[src/rtl/ccip_rd_arbiter.sv]
// ccip_rd_arbiter
// ---------------
// Round-robin arbiter that lets NUM_REQ engine instances share one CCI-P
// c0 read-request channel. The winner's index goes into the mdata tag bits of
// its request. Each read response is routed back by decoding that tag. Every
// requester has a credit counter of outstanding reads, capped at
// MAX_OUTSTANDING. Dropping enable stops new grants; idle then rises once all
// outstanding reads have returned, so the job can be torn down cleanly.
//
// Ports:
//   clk             clock
//   reset           asynchronous reset, active low
//   enable          1 = accept and issue requests, 0 = drain
//   req_valid       per-requester header-ready flags
//   req_hdr         per-requester headers, requester i at [i*HDR_WIDTH +: HDR_WIDTH]
//   req_ready       one-hot pop strobe (combinational)
//   tx_valid        registered c0 Tx request valid
//   tx_hdr          registered c0 Tx header with the tag inserted
//   tx_alm_full     shell c0TxAlmFull
//   rsp_valid       shell c0 Rx response valid
//   rsp_hdr         shell c0 Rx response header
//   rsp_sel         registered one-hot response route
//   outstanding_cnt per-requester outstanding-read counters, CNT_BITS each
//   idle            FSM idle and no reads outstanding
//   err_underflow   sticky: a response arrived with no matching outstanding read
module ccip_rd_arbiter #(
  parameter int NUM_REQ         = 4,
  parameter int ID_BITS         = 2,
  parameter int TAG_LSB         = 14,
  parameter int HDR_WIDTH       = 74,
  parameter int MAX_OUTSTANDING = 64,
  parameter int CNT_BITS        = 7
) (
  input  logic                          clk,
  input  logic                          reset,
  input  logic                          enable,
  input  logic [NUM_REQ-1:0]            req_valid,
  input  logic [NUM_REQ*HDR_WIDTH-1:0]  req_hdr,
  output logic [NUM_REQ-1:0]            req_ready,
  output logic                          tx_valid,
  output logic [HDR_WIDTH-1:0]          tx_hdr,
  input  logic                          tx_alm_full,
  input  logic                          rsp_valid,
  input  logic [HDR_WIDTH-1:0]          rsp_hdr,
  output logic [NUM_REQ-1:0]            rsp_sel,
  output logic [NUM_REQ*CNT_BITS-1:0]   outstanding_cnt,
  output logic                          idle,
  output logic                          err_underflow
);

  typedef enum logic [1:0] {
    ST_IDLE  = 2'd0,
    ST_RUN   = 2'd1,
    ST_DRAIN = 2'd2
  } state_t;

  state_t               state_r;
  state_t               state_nxt_s;
  logic [ID_BITS-1:0]   rr_ptr_r;
  logic [CNT_BITS-1:0]  cnt_r [NUM_REQ];
  logic                 tx_valid_r;
  logic [HDR_WIDTH-1:0] tx_hdr_r;
  logic [NUM_REQ-1:0]   rsp_sel_r;
  logic                 err_underflow_r;

  logic [NUM_REQ-1:0]   elig_s;
  logic [NUM_REQ-1:0]   nz_s;
  logic [NUM_REQ-1:0]   inc_s;
  logic [NUM_REQ-1:0]   dec_s;
  logic                 all_zero_s;
  logic                 grant_vld_s;
  logic [ID_BITS-1:0]   grant_idx_s;
  logic [ID_BITS-1:0]   cand_s;
  logic [HDR_WIDTH-1:0] tagged_hdr_s;
  logic [ID_BITS-1:0]   rsp_tag_s;
  logic                 rsp_tag_ok_s;
  logic                 underflow_s;
  logic                 rsp_hdr_unused_s;

  // Only the tag field of the response header matters here.
  assign rsp_hdr_unused_s = ^rsp_hdr;

  assign rsp_tag_s    = rsp_hdr[TAG_LSB +: ID_BITS];
  assign rsp_tag_ok_s = (int'(rsp_tag_s) < NUM_REQ);

  for (genvar i = 0; i < NUM_REQ; i++) begin : g_req
    assign nz_s[i]   = (cnt_r[i] != '0);
    assign elig_s[i] = (state_r == ST_RUN) && !tx_alm_full && req_valid[i] &&
                       (cnt_r[i] < CNT_BITS'(MAX_OUTSTANDING));
    assign inc_s[i]  = grant_vld_s && (grant_idx_s == ID_BITS'(i));
    assign dec_s[i]  = rsp_valid && rsp_tag_ok_s && (rsp_tag_s == ID_BITS'(i));
    assign outstanding_cnt[i*CNT_BITS +: CNT_BITS] = cnt_r[i];

    // Outstanding-read counter; a grant and a response in the same cycle
    // cancel, and a response at zero leaves the counter at zero.
    always_ff @(posedge clk or negedge reset) begin
      if (!reset) begin
        cnt_r[i] <= '0;
      end else if (inc_s[i] && !dec_s[i]) begin
        cnt_r[i] <= cnt_r[i] + CNT_BITS'(1);
      end else if (dec_s[i] && !inc_s[i] && nz_s[i]) begin
        cnt_r[i] <= cnt_r[i] - CNT_BITS'(1);
      end else begin
        cnt_r[i] <= cnt_r[i];
      end
    end
  end

  assign all_zero_s  = ~|nz_s;
  // Unknown tags, and responses to a requester with nothing outstanding.
  assign underflow_s = rsp_valid && (!rsp_tag_ok_s || (|(dec_s & ~nz_s)));
  assign req_ready   = inc_s;

  // Round-robin search starting one past the last winner.
  always_comb begin
    grant_vld_s = 1'b0;
    grant_idx_s = '0;
    cand_s      = '0;
    for (int k = 1; k <= NUM_REQ; k++) begin
      cand_s = ID_BITS'((int'(rr_ptr_r) + k) % NUM_REQ);
      if (!grant_vld_s && elig_s[cand_s]) begin
        grant_vld_s = 1'b1;
        grant_idx_s = cand_s;
      end else begin
        grant_vld_s = grant_vld_s;
      end
    end
  end

  // Winner's header with its index written into the mdata tag field.
  always_comb begin
    tagged_hdr_s = req_hdr[int'(grant_idx_s)*HDR_WIDTH +: HDR_WIDTH];
    tagged_hdr_s[TAG_LSB +: ID_BITS] = grant_idx_s;
  end

  // Enable/drain sequencing; a returning enable cancels a drain.
  always_comb begin
    state_nxt_s = state_r;
    case (state_r)
      ST_IDLE: begin
        if (enable) state_nxt_s = ST_RUN;
        else        state_nxt_s = ST_IDLE;
      end
      ST_RUN: begin
        if (!enable) state_nxt_s = ST_DRAIN;
        else         state_nxt_s = ST_RUN;
      end
      ST_DRAIN: begin
        if (enable)          state_nxt_s = ST_RUN;
        else if (all_zero_s) state_nxt_s = ST_IDLE;
        else                 state_nxt_s = ST_DRAIN;
      end
      default: state_nxt_s = ST_IDLE;
    endcase
  end

  // FSM state register.
  always_ff @(posedge clk or negedge reset) begin
    if (!reset) state_r <= ST_IDLE;
    else        state_r <= state_nxt_s;
  end

  // Round-robin pointer; moves only when a grant is made.
  always_ff @(posedge clk or negedge reset) begin
    if (!reset)           rr_ptr_r <= ID_BITS'(NUM_REQ - 1);
    else if (grant_vld_s) rr_ptr_r <= grant_idx_s;
    else                  rr_ptr_r <= rr_ptr_r;
  end

  // Request output register; the header holds when nothing is issued.
  always_ff @(posedge clk or negedge reset) begin
    if (!reset) begin
      tx_valid_r <= 1'b0;
      tx_hdr_r   <= '0;
    end else if (grant_vld_s) begin
      tx_valid_r <= 1'b1;
      tx_hdr_r   <= tagged_hdr_s;
    end else begin
      tx_valid_r <= 1'b0;
      tx_hdr_r   <= tx_hdr_r;
    end
  end

  // Response route and sticky underflow flag; responses are accepted in any state.
  always_ff @(posedge clk or negedge reset) begin
    if (!reset) begin
      rsp_sel_r       <= '0;
      err_underflow_r <= 1'b0;
    end else begin
      rsp_sel_r       <= dec_s;
      err_underflow_r <= err_underflow_r | underflow_s;
    end
  end

  assign tx_valid      = tx_valid_r;
  assign tx_hdr        = tx_hdr_r;
  assign rsp_sel       = rsp_sel_r;
  assign err_underflow = err_underflow_r;
  assign idle          = (state_r == ST_IDLE) && all_zero_s;

endmodule
[config.mk]
export PLATFORM = asap7
export DESIGN_NAME = ccip_rd_arbiter
export DESIGN_NICKNAME = d
export VERILOG_FILES = /design/src/rtl/ccip_rd_arbiter.sv
export SDC_FILE = /design/constraint.sdc
export NUM_CORES = 1
export LEC_CHECK = 0
export BUFFER_PORTS_ARGS = -buffer_cell BUFx2_ASAP7_75t_R
export CORE_MARGIN = 1.5
export CORE_UTILIZATION = 43
export CORNER = BC
export CTS_CLUSTER_DIAMETER = 40
export DETAILED_ROUTE_END_ITERATION = 10
export PLACE_DENSITY = 0.77
export SYNTH_ARGS = -nofsm -noshare
export SYNTH_HDL_FRONTEND = slang
export SYNTH_SLANG_ARGS = --single-unit
[constraint.sdc]
# times in ps, capacitances in fF
create_clock -name clk -period 285 [get_ports clk]
set_input_delay 57 -clock clk [delete_from_list [all_inputs] [get_ports clk]]
set_output_delay 57 -clock clk [all_outputs]
set_load 2 [all_outputs]
==> out/summary.md, run 1 <==
### Synthesis
• **instance count of the mapped netlist** 860
• **adder-cell share of the synthesized area** 0.00726
• **sequential cell area fraction in the yosys report** 0.378
• **asr flop ratio synth** 1.00
• **dominant combinational cell family by area after synthesis** compound AO/OA/AOI/OAI gates
• **number of different library cells in the post-synthesis netlist** 47
• **post-synthesis cell area** 112 um2
• **post-synthesis share of cell area spent on xor and xnor gates** 0.0322
• **flip-flop and latch count after synthesis** 112
• **simple logic cell fraction of the synthesized area** 0.149
• **most used flip-flop cell after synthesis** DFFASRHQNx1
• **area fraction in compound gates after synthesis** 0.327
• **mean instance size in the synthesized netlist** 0.131 um2
• **Yosys warnings** 1

### Die
• **die area** 367 um2
• **I/O Pins** 492
• **placeable core region** 257 um2
• **starting density of the core** 0.437
• **Die Y** 19.2 um
• **die width** 19.2 um
• **count of standard-cell rows** 59

### Detailed routing
• **total wire length after detailed routing** 3970 um
• **first-pass detailed-route iteration total** 4
• **uppermost signal routing layer after detailed routing** M5
• **average via count per standard cell** 7.44
• **DRC viols** 0
• **Detail Route M4 WL** 662 um
• **number of vias in the routed layout** 11367
• **number of DRC markers in iteration 0** 286
• **M3 layer wire length in the routed design** 1750 um
• **Post-DRT Antenna Nets** 0
• **length of routed wiring on M2** 1220 um
• **per-cell routed wire length** 2.60 um

### Final layout
• **layout filler cell count** 1442
• **most frequent cells in the layout** 406 x BUFx2, 163 x AO21x1, 128 x INVx1
• **leading cell type in the layout, fill and taps excluded** BUFx2
• **antenna fix cells** 0
• **Final Net Count** 1788
• **post-route cell area** 157 um2
• **fraction of final layout cells sized beyond drive strength 1** 0.461
• **Final Util** 0.610
• **synthesis-to-finish area growth** 39.5%

### Clocking
• **Num CTS Buffers** 9
• **TritonCTS clock tree** built
• **maximum buffer depth of the clock tree** 2
• **Clock Pin Slew Worst Setup and Hold Paths** 24 ps
• **worst skew pair latency** 53 ps
• **level count of the clock H-tree** 3
• **sinks on the clock net** 112
• **CTS root buffer** BUFx4

### Run status
• **violated checks** negative setup slack
• **run status** finished, violations left

### STA
• **Final Max Slew Viols** 0
• **worst-case headroom to the max-slew limit** 0.674
• **minimum clock period after layout** 294 ps
• **period utilisation layout** 1.03
• **final setup violation count** 12
• **pin slew with the least headroom to its limit** 104 ps
• **final count of hold timing violations** 0
• **Setup WS post-layout** -8.65 ps
• **Total Negative Setup Slacks** -36.4 ps
• **unrepaired setup endpoints after global routing** yes
• **FMAX** 3410 MHz
• **post-route clock skew** 5.44 ps

### Setup path
• **Required @ worst endpoint** 228 ps
• **register-to-register setup slack** -5 ps
• **crit end category** primary output
• **CP startpoint kind** flop
• **Crit Path Max Fanout** 6
• **endpoint arrival time on the critical path** 237 ps
• **crit path kind** reg -> out

### GRT
• **largest net degree at the start of global routing** 58
• **number of global-route vias before repair** 10094
• **total routing usage reported by global routing** 0.124
• **global route overflow** 0
• **wire length of the first global-routing pass** 5740 um

### Pwr
• **peak supply drop** 6.76 mV
• **pwr/cell area** 21200 mW/mm2
• **Lkg Pwr** 87.6 nW

### Place
• **area of placed instances** 150 um2
• **worst setup slack before clock tree synthesis** -4.92 ps
• **input/output buffers** 411
• **routability-driven placement congestion ratio** 0.586
• **half-perimeter wire length after detailed placement** 3100 um

### Worst hold path
• **min-delay worst type** in -> async

### Run
• **max-cap check violation count** 0

==> registers in the layout (all words and copies together) (netlist names) <==
signal	flops
outstanding_cnt	28
tx_hdr	74
rr_ptr_r	2
err_underflow	1
state_r	2
rsp_sel	4
tx_valid	1
==> power by group <==
group	internal, mW	total, mW	leakage [nW]	switching (mW)
Sequential	0.982	1.12	13.6	0.135
Combinational	0.956	1.87	72.6	0.916
Clock	0.117	0.329	1.37	0.212
Total	2.06	3.32	87.6	1.26
==> cells by family (layout without fill, tap and decap cells) <==
family                   count (synthesis)  count (layout)
AO/OA/AOI/OAI                          341             341
buffers and inverters                  202             641
AND/OR/NAND/NOR                        178             178
flip-flops                             112             112
XOR/XNOR                                22              22
adder cells (fa/ha/maj)                  4               4
other                                    1             112
==> path summary, 6_finish.rpt <==
path,from,endpoint,cells past startpoint
min in group clk,enable,state_r[1]$_DFF_PN0_,2
min,reset,tx_hdr[59]$_DFFE_PN0P_,1
min reg2reg,tx_hdr[14]$_DFFE_PN0P_,tx_hdr[14]$_DFFE_PN0P_,2
max,state_r[0]$_DFF_PN0_,req_ready[3],7
max in group asynchronous,reset,outstanding_cnt[12]$_DFFE_PN0P_,2
max reg2reg,state_r[0]$_DFF_PN0_,tx_hdr[53]$_DFFE_PN0P_,10
==> synth_stat cells (all sizes together), types with 2 or more instances <==
| cell | count | share of area |
|---|---|---|
| AO21 | 163 | 0.13 |
| INV | 132 | 0.053 |
| DFFASRHQN | 112 | 0.38 |
| AND3 | 95 | 0.074 |
| OA21 | 82 | 0.074 |
| AO221 | 73 | 0.095 |
| BUF | 70 | 0.054 |
| XNOR2 | 22 | 0.032 |
| AND4 | 20 | 0.019 |
| OR3 | 16 | 0.013 |
| AND2 | 11 | 0.0086 |
| NOR2 | 10 | 0.0083 |
| NAND2 | 9 | 0.0070 |
| AND5 | 5 | 0.0052 |
| AO32 | 4 | 0.0042 |
| FA | 4 | 0.0073 |
| OAI21 | 4 | 0.0042 |
| OR2 | 4 | 0.0034 |
| OR4 | 4 | 0.0038 |
| AO31 | 2 | 0.0042 |
| AOI21 | 2 | 0.0021 |
| AOI221 | 2 | 0.0036 |
| AOI22 | 2 | 0.0026 |
| NAND3 | 2 | 0.0029 |
==> per-stage QoR <==
step / power [mW] / std cells / hold WS, ps
floorplan: 2.36 / 971 / 31.2
global placement: 2.91 / 1481 / 44.6
detailed placement: 2.93 / 1481 / 44.4
CTS: 3.31 / 1525 / 10.6
global route: 3.43 / 1528 / 10.2
finish: 3.32 / 1528 / 12.6
==> worst max-delay path, stage by stage, from the launching register on <==
cell and delay [ps]:
DFFASRHQNx1 58, OR2x6 27, OR3x1 24, OA21x2 18, OA21x2 19, BUFx6f 14
BUFx12f 12, BUFx6f 11
==> final cells by class <==
type                       count  area (um2)  share of cell area
clock inverter                 6       0.802             0.00511
multi-input combinational    545        58.9               0.375
inverter                     132        5.92              0.0377
timing repair buffer         493        39.3               0.251
sequential                   112        42.5               0.271
clock buffer                  10        1.15             0.00734
tap                          118        3.44              0.0219
tie                          112        4.90              0.0312
==> routing by layer <==
layer  vias to the layer above  GRT usage
M1                        4034          -
M2                        5919      0.262
M3                        1143      0.234
M4                         271     0.0566
M5                           0     0.0587
M6                           0          0
M7                           -          0
==> repair_timing <==
| action | 4_1_cts | 5_1_grt |
|---|---|---|
| resized for setup | 18 | 10 |
| hold endpoints to repair | 0 | 0 |
| gates cloned | 2 | 0 |
| setup buffers | 26 | 4 |
| setup endpoints to repair | 5 | 41 |
| hold buffers | 0 | 0 |
| pin swaps | 7 | 17 |
(Power assumes the default switching activity.)
==> inputs of run 2 (changes only) <==
--- a/config.mk
+++ b/config.mk
@@ -15,3 +15,4 @@
 export SYNTH_ARGS = -nofsm -noshare
 export SYNTH_HDL_FRONTEND = slang
 export SYNTH_SLANG_ARGS = --single-unit
+export TNS_END_PERCENT = 1
==> constraint.sdc (replaced) <==
# times in ps, capacitances in fF
create_clock -name clk -period 285 [get_ports clk]
set_input_delay 71.25 -clock clk [delete_from_list [all_inputs] [get_ports clk]]
set_output_delay 71.25 -clock clk [all_outputs]
set_load 2 [all_outputs]
==> run 2 against run 1 <==
Against the previous run:
- critical endpoint is now idle
- highest routed layer is now M7
- combinational power is essentially flat
- cell count grew 0.72%
- maximum frequency shrank 0.16%
- clock-buffer cell count grew 2
- largest cell class unchanged
- sequential power is essentially flat
- clock power shrank 6.4%
- setup slack lost 0.47 ps
- critical path depth shrank 2
- core utilization shrank 0.20 points
- sequential share of layout area grew 0.091 points
- first-iteration DRC count grew 12%
- the run still ends with negative setup slack unresolved
- register-to-register slack gained 7 ps
==> out/summary.md, run 2 (synthesis results as in run 1) <==
### Setup path
• **capturing point of the worst reg2reg path** outstanding_cnt[25]$_DFFE_PN0P_
• **r2r worst-path depth** 10, unchanged
• **crit path kind** reg -> out
• **register-to-register setup slack** 3 ps, +7 ps
• **Critical Path, Cell by Cell** AND3x1 -> AND5x2 -> AND5x2 -> AND3x1 -> BUFx3
• **CP startpoint kind** flop
• **Crit Path Max Fanout** 3, -3
• **Worst Path Buf+Inv** 1, -2
• **instance count on the critical path** 5, -2
• **Required @ worst endpoint** 214 ps, -14 ps
• **crit-path max cell delay** 47 ps, -11 ps
• **endpoint arrival time on the critical path** 223 ps, -14 ps
• **Critical-path top delay cell** DFFASRHQNx1
• **worst reg2reg startpoint** state_r[0]$_DFF_PN0_
• **kind of cell adding the most delay to the critical path** simple AND/OR/NAND/NOR gates
• **crit end category** primary output

### Worst hold path
• **cell count of the worst hold path** 2
• **min-delay worst type** in -> reg
• **startpoint of the lowest-slack hold path** enable
• **endpoint of the worst hold-timing path** state_r[1]$_DFF_PN0_

### Detailed routing
• **number of DRC markers in iteration 0** 320, +12%
• **first-pass detailed-route iteration total** 4, unchanged
• **M3 layer wire length in the routed design** 1650 um, -5.6%
• **length of routed wiring on M2** 1250 um, +2.1%
• **average via count per standard cell** 7.28, -2.2%
• **Post-DRT Antenna Nets** 0, unchanged
• **per-cell routed wire length** 2.51 um, -3.5%
• **total wire length after detailed routing** 3860 um, -2.8%
• **Detail Route M4 WL** 632 um, -4.5%
• **number of vias in the routed layout** 11200, -1.5%
• **DRC viols** 0, unchanged

### STA
• **pin slew with the least headroom to its limit** 117 ps, +12.7 ps
• **period utilisation layout** 1.03, +0.00167
• **unrepaired setup endpoints after global routing** yes
• **post-route clock skew** 4.91 ps, -0.523 ps
• **minimum clock period after layout** 294 ps, +0.475 ps
• **FMAX** 3400 MHz, -0.16%
• **Setup WS post-layout** -9.12 ps, -0.475 ps
• **worst-case headroom to the max-slew limit** 0.634, -0.0396
• **tightest hold margin** 27.2 ps, +14.6 ps
• **Final Max Slew Viols** 0, unchanged
• **final count of hold timing violations** 0, unchanged
• **final setup violation count** 4, -8

### Pwr
• **pwr/cell area** 21100 mW/mm2, -0.11%
• **peak supply drop** 7.92 mV, +17%
• **Lkg Pwr** 87.2 nW, -0.42%
• **post-route total power** 3.30 mW, -0.45%

### Die
• **die area** 367 um2, unchanged
• **placeable core region** 257 um2, unchanged
• **count of standard-cell rows** 59, unchanged
• **I/O Pins** 492, unchanged
• **starting density of the core** 0.437, unchanged
• **die width** 19.2 um, unchanged
• **Die Y** 19.2 um, unchanged

### Clocking
• **level count of the clock H-tree** 3, unchanged
• **TritonCTS clock tree** built
• **Clock Pin Slew Worst Setup and Hold Paths** 24 ps, about the same
• **sinks on the clock net** 112, unchanged
• **maximum buffer depth of the clock tree** 2, unchanged
• **CTS root buffer** BUFx4
• **Num CTS Buffers** 9, unchanged
• **worst skew pair latency** 51 ps, about the same

### Final layout
• **layout filler cell count** 1521, +5.5%
• **area used by multi-input combinational logic** 58.6 um2, -0.47%
• **fraction of final layout cells sized beyond drive strength 1** 0.464, +0.00347
• **most frequent cells in the layout** 408 x BUFx2, 162 x AO21x1, 128 x INVx1
• **Final Util** 0.608, -0.00204
• **Final Net Count** 1799, +0.62%
• **synthesis-to-finish area growth** 39.1%
• **max FFs per register** 74, unchanged
• **antenna fix cells** 0, unchanged
• **combined flip-flop and latch cell area** 42.5 um2, unchanged
• **leading cell type in the layout, fill and taps excluded** BUFx2

### Place
• **worst setup slack before clock tree synthesis** -16.1 ps, -11.2 ps
• **input/output buffers** 411, unchanged
• **half-perimeter wire length after detailed placement** 3130 um, +0.80%
• **routability-driven placement congestion ratio** 0.592, +0.94%

### GRT
• **largest net degree at the start of global routing** 40, -31%
• **wire length of the first global-routing pass** 5590 um, -2.6%
• **global route overflow** 0, unchanged
• **number of global-route vias before repair** 9904, -1.9%
• **total routing usage reported by global routing** 0.120, -0.00375

### Run status
• **run status** finished, violations left
• **violated checks** negative setup slack

### Run
• **max-cap check violation count** 0, unchanged

run 2: final cells by class:
| cell class | instances | area share |
|---|---|---|
| inverter | 132 | 0.0379 |
| multi-input combinational | 545 | 0.375 |
| tie | 112 | 0.0313 |
| clock inverter | 4 | 0.00224 |
| tap | 118 | 0.0220 |
| clock buffer | 12 | 0.00793 |
| timing repair buffer | 504 | 0.252 |
| sequential | 112 | 0.272 |
run 2: worst max path at each step:
stage               slack (ps)                              end                            from
floorplan                   -5  outstanding_cnt[11]$_DFFE_PN0P_                     tx_alm_full
global placement           -15  outstanding_cnt[25]$_DFFE_PN0P_                     tx_alm_full
detailed placement         -16  outstanding_cnt[25]$_DFFE_PN0P_                     tx_alm_full
CTS                        -10                     req_ready[3]            state_r[0]$_DFF_PN0_
global route               -14                     req_ready[3]            state_r[0]$_DFF_PN0_
finish                      -9                             idle  outstanding_cnt[9]$_DFFE_PN0P_
run 2: timing repair:
action | in CTS | in global routing
hold buffers | 0 | 0
setup buffers | 20 | 0
setup endpoints to repair | 5 | 11
gates resized for setup | 18 | 0
cloned | 0 | 0
pin swaps | 7 | 9
run 2: per-layer routing:
layer | global-route usage | share of wire
M2 | 0.268 | 0.32
M3 | 0.218 | 0.43
M4 | 0.0499 | 0.16
M5 | 0.0582 | 0.086
M6 | 0 | 0
M7 | 0 | 0.00026
run 2: where the power goes:
group / switching [mW] / internal (mW) / leakage (nW)
Combinational: 0.921 / 0.969 / 72.4
Clock: 0.198 / 0.110 / 1.19
Sequential: 0.123 / 0.982 / 13.6
Total: 1.24 / 2.06 / 87.2
run 2: worst register-to-register path, stage delays in order, from the launching register on:
cell and delay [ps]:
DFFASRHQNx1 57, OR2x6 26, OR3x1 24, OA21x2 18
OA21x2 19, BUFx3 14, AND2x4 16, FAx1 28
AND5x1 37, AO21x1 16, XNOR2x1 16
run 2: metrics by stage:
step           instances  setup TNS [ps]  instance area [um2]
2_1_floorplan        971           -7.72                  117
5_1_grt             1539           -70.8                  156
3_5_place_dp        1504            -305                  152
6_report            1539           -26.9                  156
3_3_place_gp        1504            -240                  152
4_1_cts             1539           -36.1                  156
==> inputs of run 3 (changes only) <==
--- a/config.mk
+++ b/config.mk
@@ -7,11 +7,12 @@
 export LEC_CHECK = 0
 export BUFFER_PORTS_ARGS = -buffer_cell BUFx2_ASAP7_75t_R
 export CORE_MARGIN = 1.5
-export CORE_UTILIZATION = 43
+export CORE_UTILIZATION = 47
 export CORNER = BC
 export CTS_CLUSTER_DIAMETER = 40
 export DETAILED_ROUTE_END_ITERATION = 10
-export PLACE_DENSITY = 0.77
+export PLACE_DENSITY = 0.8
+export RECOVER_POWER = 25
 export SYNTH_ARGS = -nofsm -noshare
 export SYNTH_HDL_FRONTEND = slang
 export SYNTH_SLANG_ARGS = --single-unit
==> constraint.sdc (replaced) <==
# times in ps, capacitances in fF
create_clock -name clk -period 310 [get_ports clk]
set_input_delay 77.5 -clock clk [delete_from_list [all_inputs] [get_ports clk]]
set_output_delay 77.5 -clock clk [all_outputs]
set_load 2 [all_outputs]
==> run 3 against run 2 <==
Against the previous run:
- the run still ends with negative setup slack unresolved
- first-iteration DRC count decreased by 1.6%
- via count increased by 1.7%
- clock-buffer cell count up 1
- core utilization up 5.3 points
- register-to-register slack worse by 7 ps
- critical path type is now reg -> reg
- critical endpoint is now tx_hdr[5]$_DFFE_PN0P_
==> out/summary.md, run 3 (synthesis results as in run 1) <==
### Setup path
• **Critical Path, Cell by Cell** BUFx3 -> NOR2x2 -> AND4x2 -> OA33x2 -> BUFx24 -> AND3x1 -> AO21x1 -> AO221x1 -> OA21x2
• **Crit Path Max Fanout** 73, +70
• **endpoint arrival time on the critical path** 354 ps, +131 ps
• **crit path kind** reg -> reg
• **Required @ worst endpoint** 349 ps, +136 ps
• **CP startpoint kind** flop
• **crit end category** flop
• **crit-path max cell delay** 51 ps, +4 ps
• **kind of cell adding the most delay to the critical path** simple AND/OR/NAND/NOR gates
• **Worst Path Buf+Inv** 2, +1
• **Critical-path top delay cell** DFFASRHQNx1

### Pwr
• **post-route total power** 3.06 mW, -7.3%
• **Lkg Pwr** 84.6 nW, -2.9%
• **Sw Pwr** 1.15 mW, -7.5%
• **share of power burned in combinational logic** 0.553, -0.019
• **Sw Share** 0.375, -0.000721
• **portion of total power attributed to sequential cells** 0.344, +0.009
• **total internal power** 1.91 mW, -7.2%
• **pwr/cell area** 19800 mW/mm2, -6.1%
• **clock network fraction of total power** 0.103, +0.010
• **peak supply drop** 5.48 mV, -31%

### Final layout
• **antenna fix cells** 0, unchanged
• **synthesis-to-finish area growth** 37.3%
• **Final Net Count** 1778, -1.2%
• **final cell count without fillers** 1512, -1.8%
• **post-route cell area** 154 um2, -1.3%
• **area used by multi-input combinational logic** 58.5 um2, -0.12%
• **combined flip-flop and latch cell area** 42.5 um2, unchanged
• **fraction of final layout cells sized beyond drive strength 1** 0.456, -0.00803
• **leading cell type in the layout, fill and taps excluded** BUFx2
• **most frequent cells in the layout** 412 x BUFx2, 163 x AO21x1, 127 x INVx1
• **layout filler cell count** 1346, -12%
• **max FFs per register** 74, unchanged

### Clocking
• **CTS hold repair buffers** 0, unchanged
• **CTS root buffer** BUFx4
• **level count of the clock H-tree** 3, unchanged
• **maximum buffer depth of the clock tree** 2, unchanged
• **sinks on the clock net** 112, unchanged
• **Num CTS Buffers** 9, unchanged
• **worst skew pair latency** 50 ps, about the same
• **TritonCTS clock tree** built
• **Clock Pin Slew Worst Setup and Hold Paths** 23 ps, about the same

### STA
• **FMAX** 3180 MHz
• **minimum clock period after layout** 314 ps
• **worst-case headroom to the max-slew limit** 0.446, -0.188
• **Setup WS post-layout** -4.43 ps, +4.70 ps
• **unrepaired setup endpoints after global routing** yes
• **Final Max Slew Viols** 0, unchanged
• **final setup violation count** 2, -2
• **period utilisation layout** 1.01
• **final count of hold timing violations** 0, unchanged
• **pin slew with the least headroom to its limit** 177 ps, +60.3 ps
• **post-route clock skew** 4.18 ps, -0.731 ps

### Detailed routing
• **per-cell routed wire length** 2.61 um, +3.8%
• **Detail Route M4 WL** 690 um, +9.2%
• **M3 layer wire length in the routed design** 1750 um, +6.2%
• **DRC viols** 0, unchanged
• **number of vias in the routed layout** 11386, +1.7%
• **total wire length after detailed routing** 3940 um, +1.9%
• **first-pass detailed-route iteration total** 4, unchanged
• **number of DRC markers in iteration 0** 315, -1.6%
• **length of routed wiring on M2** 1150 um, -7.7%
• **average via count per standard cell** 7.53, +3.5%
• **Post-DRT Antenna Nets** 0, unchanged

### Run status
• **run status** finished, violations left
• **violated checks** negative setup slack

### GRT
• **number of global-route vias before repair** 10006, +1.0%
• **total routing usage reported by global routing** 0.132, +0.0125
• **global route overflow** 0, unchanged
• **wire length of the first global-routing pass** 5760 um, +3.1%
• **largest net degree at the start of global routing** 74, +85%

### Die
• **starting density of the core** 0.481, +0.0443
• **Die Y** 18.5 um, -3.7%
• **die area** 341 um2, -7.2%
• **I/O Pins** 492, unchanged
• **die width** 18.5 um, -3.7%
• **placeable core region** 234 um2, -9.2%
• **count of standard-cell rows** 56, -5.1%

### Place
• **worst setup slack before clock tree synthesis** -2.27 ps, +13.8 ps
• **half-perimeter wire length after detailed placement** 3110 um, -0.51%
• **input/output buffers** 411, unchanged
• **area of placed instances** 150 um2, -1.8%
• **dpl cells** 1470, -2.3%
• **routability-driven placement congestion ratio** 0.599, +1.2%

### Worst hold path
• **min-delay worst type** in -> reg

### Run
• **max-cap check violation count** 0, unchanged

## run 3: final timing paths
kind	startpoint	to	slack, ps	depth (start not counted)
setup / recovery	state_r[0]$_DFF_PN0_	tx_hdr[5]$_DFFE_PN0P_	-4	9
hold / removal	enable	state_r[1]$_DFF_PN0_	32	2
setup reg to reg	state_r[0]$_DFF_PN0_	tx_hdr[5]$_DFFE_PN0P_	-4	9
hold reg to reg	tx_hdr[43]$_DFFE_PN0P_	tx_hdr[43]$_DFFE_PN0P_	49	2
max in group asynchronous	reset	outstanding_cnt[17]$_DFFE_PN0P_	177	2
min in group asynchronous	reset	tx_hdr[57]$_DFFE_PN0P_	39	1
## run 3: layer usage
metal  up-vias  track usage  part of all wire
M4         284       0.0624              0.18
M2        5906        0.279              0.29
M1        4013            -                 -
M5           2       0.0665             0.087
M3        1181        0.247              0.45
M6           0            0                 0
M7           -            0                 0
## run 3: power by group through the flow
stage               registers [mW]  clock network (mW)  logic (mW)
detailed placement            1.10                   0        1.60
global placement              1.09                   0        1.58
finish                        1.05               0.315        1.69
floorplan                     1.06                   0        1.11
CTS                           1.06               0.316        1.65
global route                  1.07               0.329        1.76
## run 3: timing repair
action,4_1_cts,5_1_grt
pin swaps,0,5
setup endpoints to repair,5,7
gates resized for setup,5,7
setup buffers,10,17
## run 3: layout make-up
cell class,count,share of cell area
tie,112,0.0317
tap,112,0.0212
multi-input combinational,545,0.379
timing repair buffer,483,0.242
clock buffer,13,0.0102
clock inverter,3,0.00180
inverter,132,0.0385
sequential,112,0.275
## run 3: worst reg2reg max path, delay by kind of cell (launching register included)
kind / cells / stage delay, ps
flops: 1 / 51
compound gates: 4 / 75
buf+inv: 2 / 41
simple gates: 3 / 136
## run 3: per-stage QoR
stage / hold slack (ps) / utilization / TNS (ps)
CTS: 30.0 / 0.653 / -3.84
global placement: 44.4 / 0.641 / 0
global route: 29.3 / 0.661 / -6.06
floorplan: 41.9 / - / 0
finish: 32.0 / 0.661 / -7.11
detailed placement: 45.8 / 0.641 / -2.89
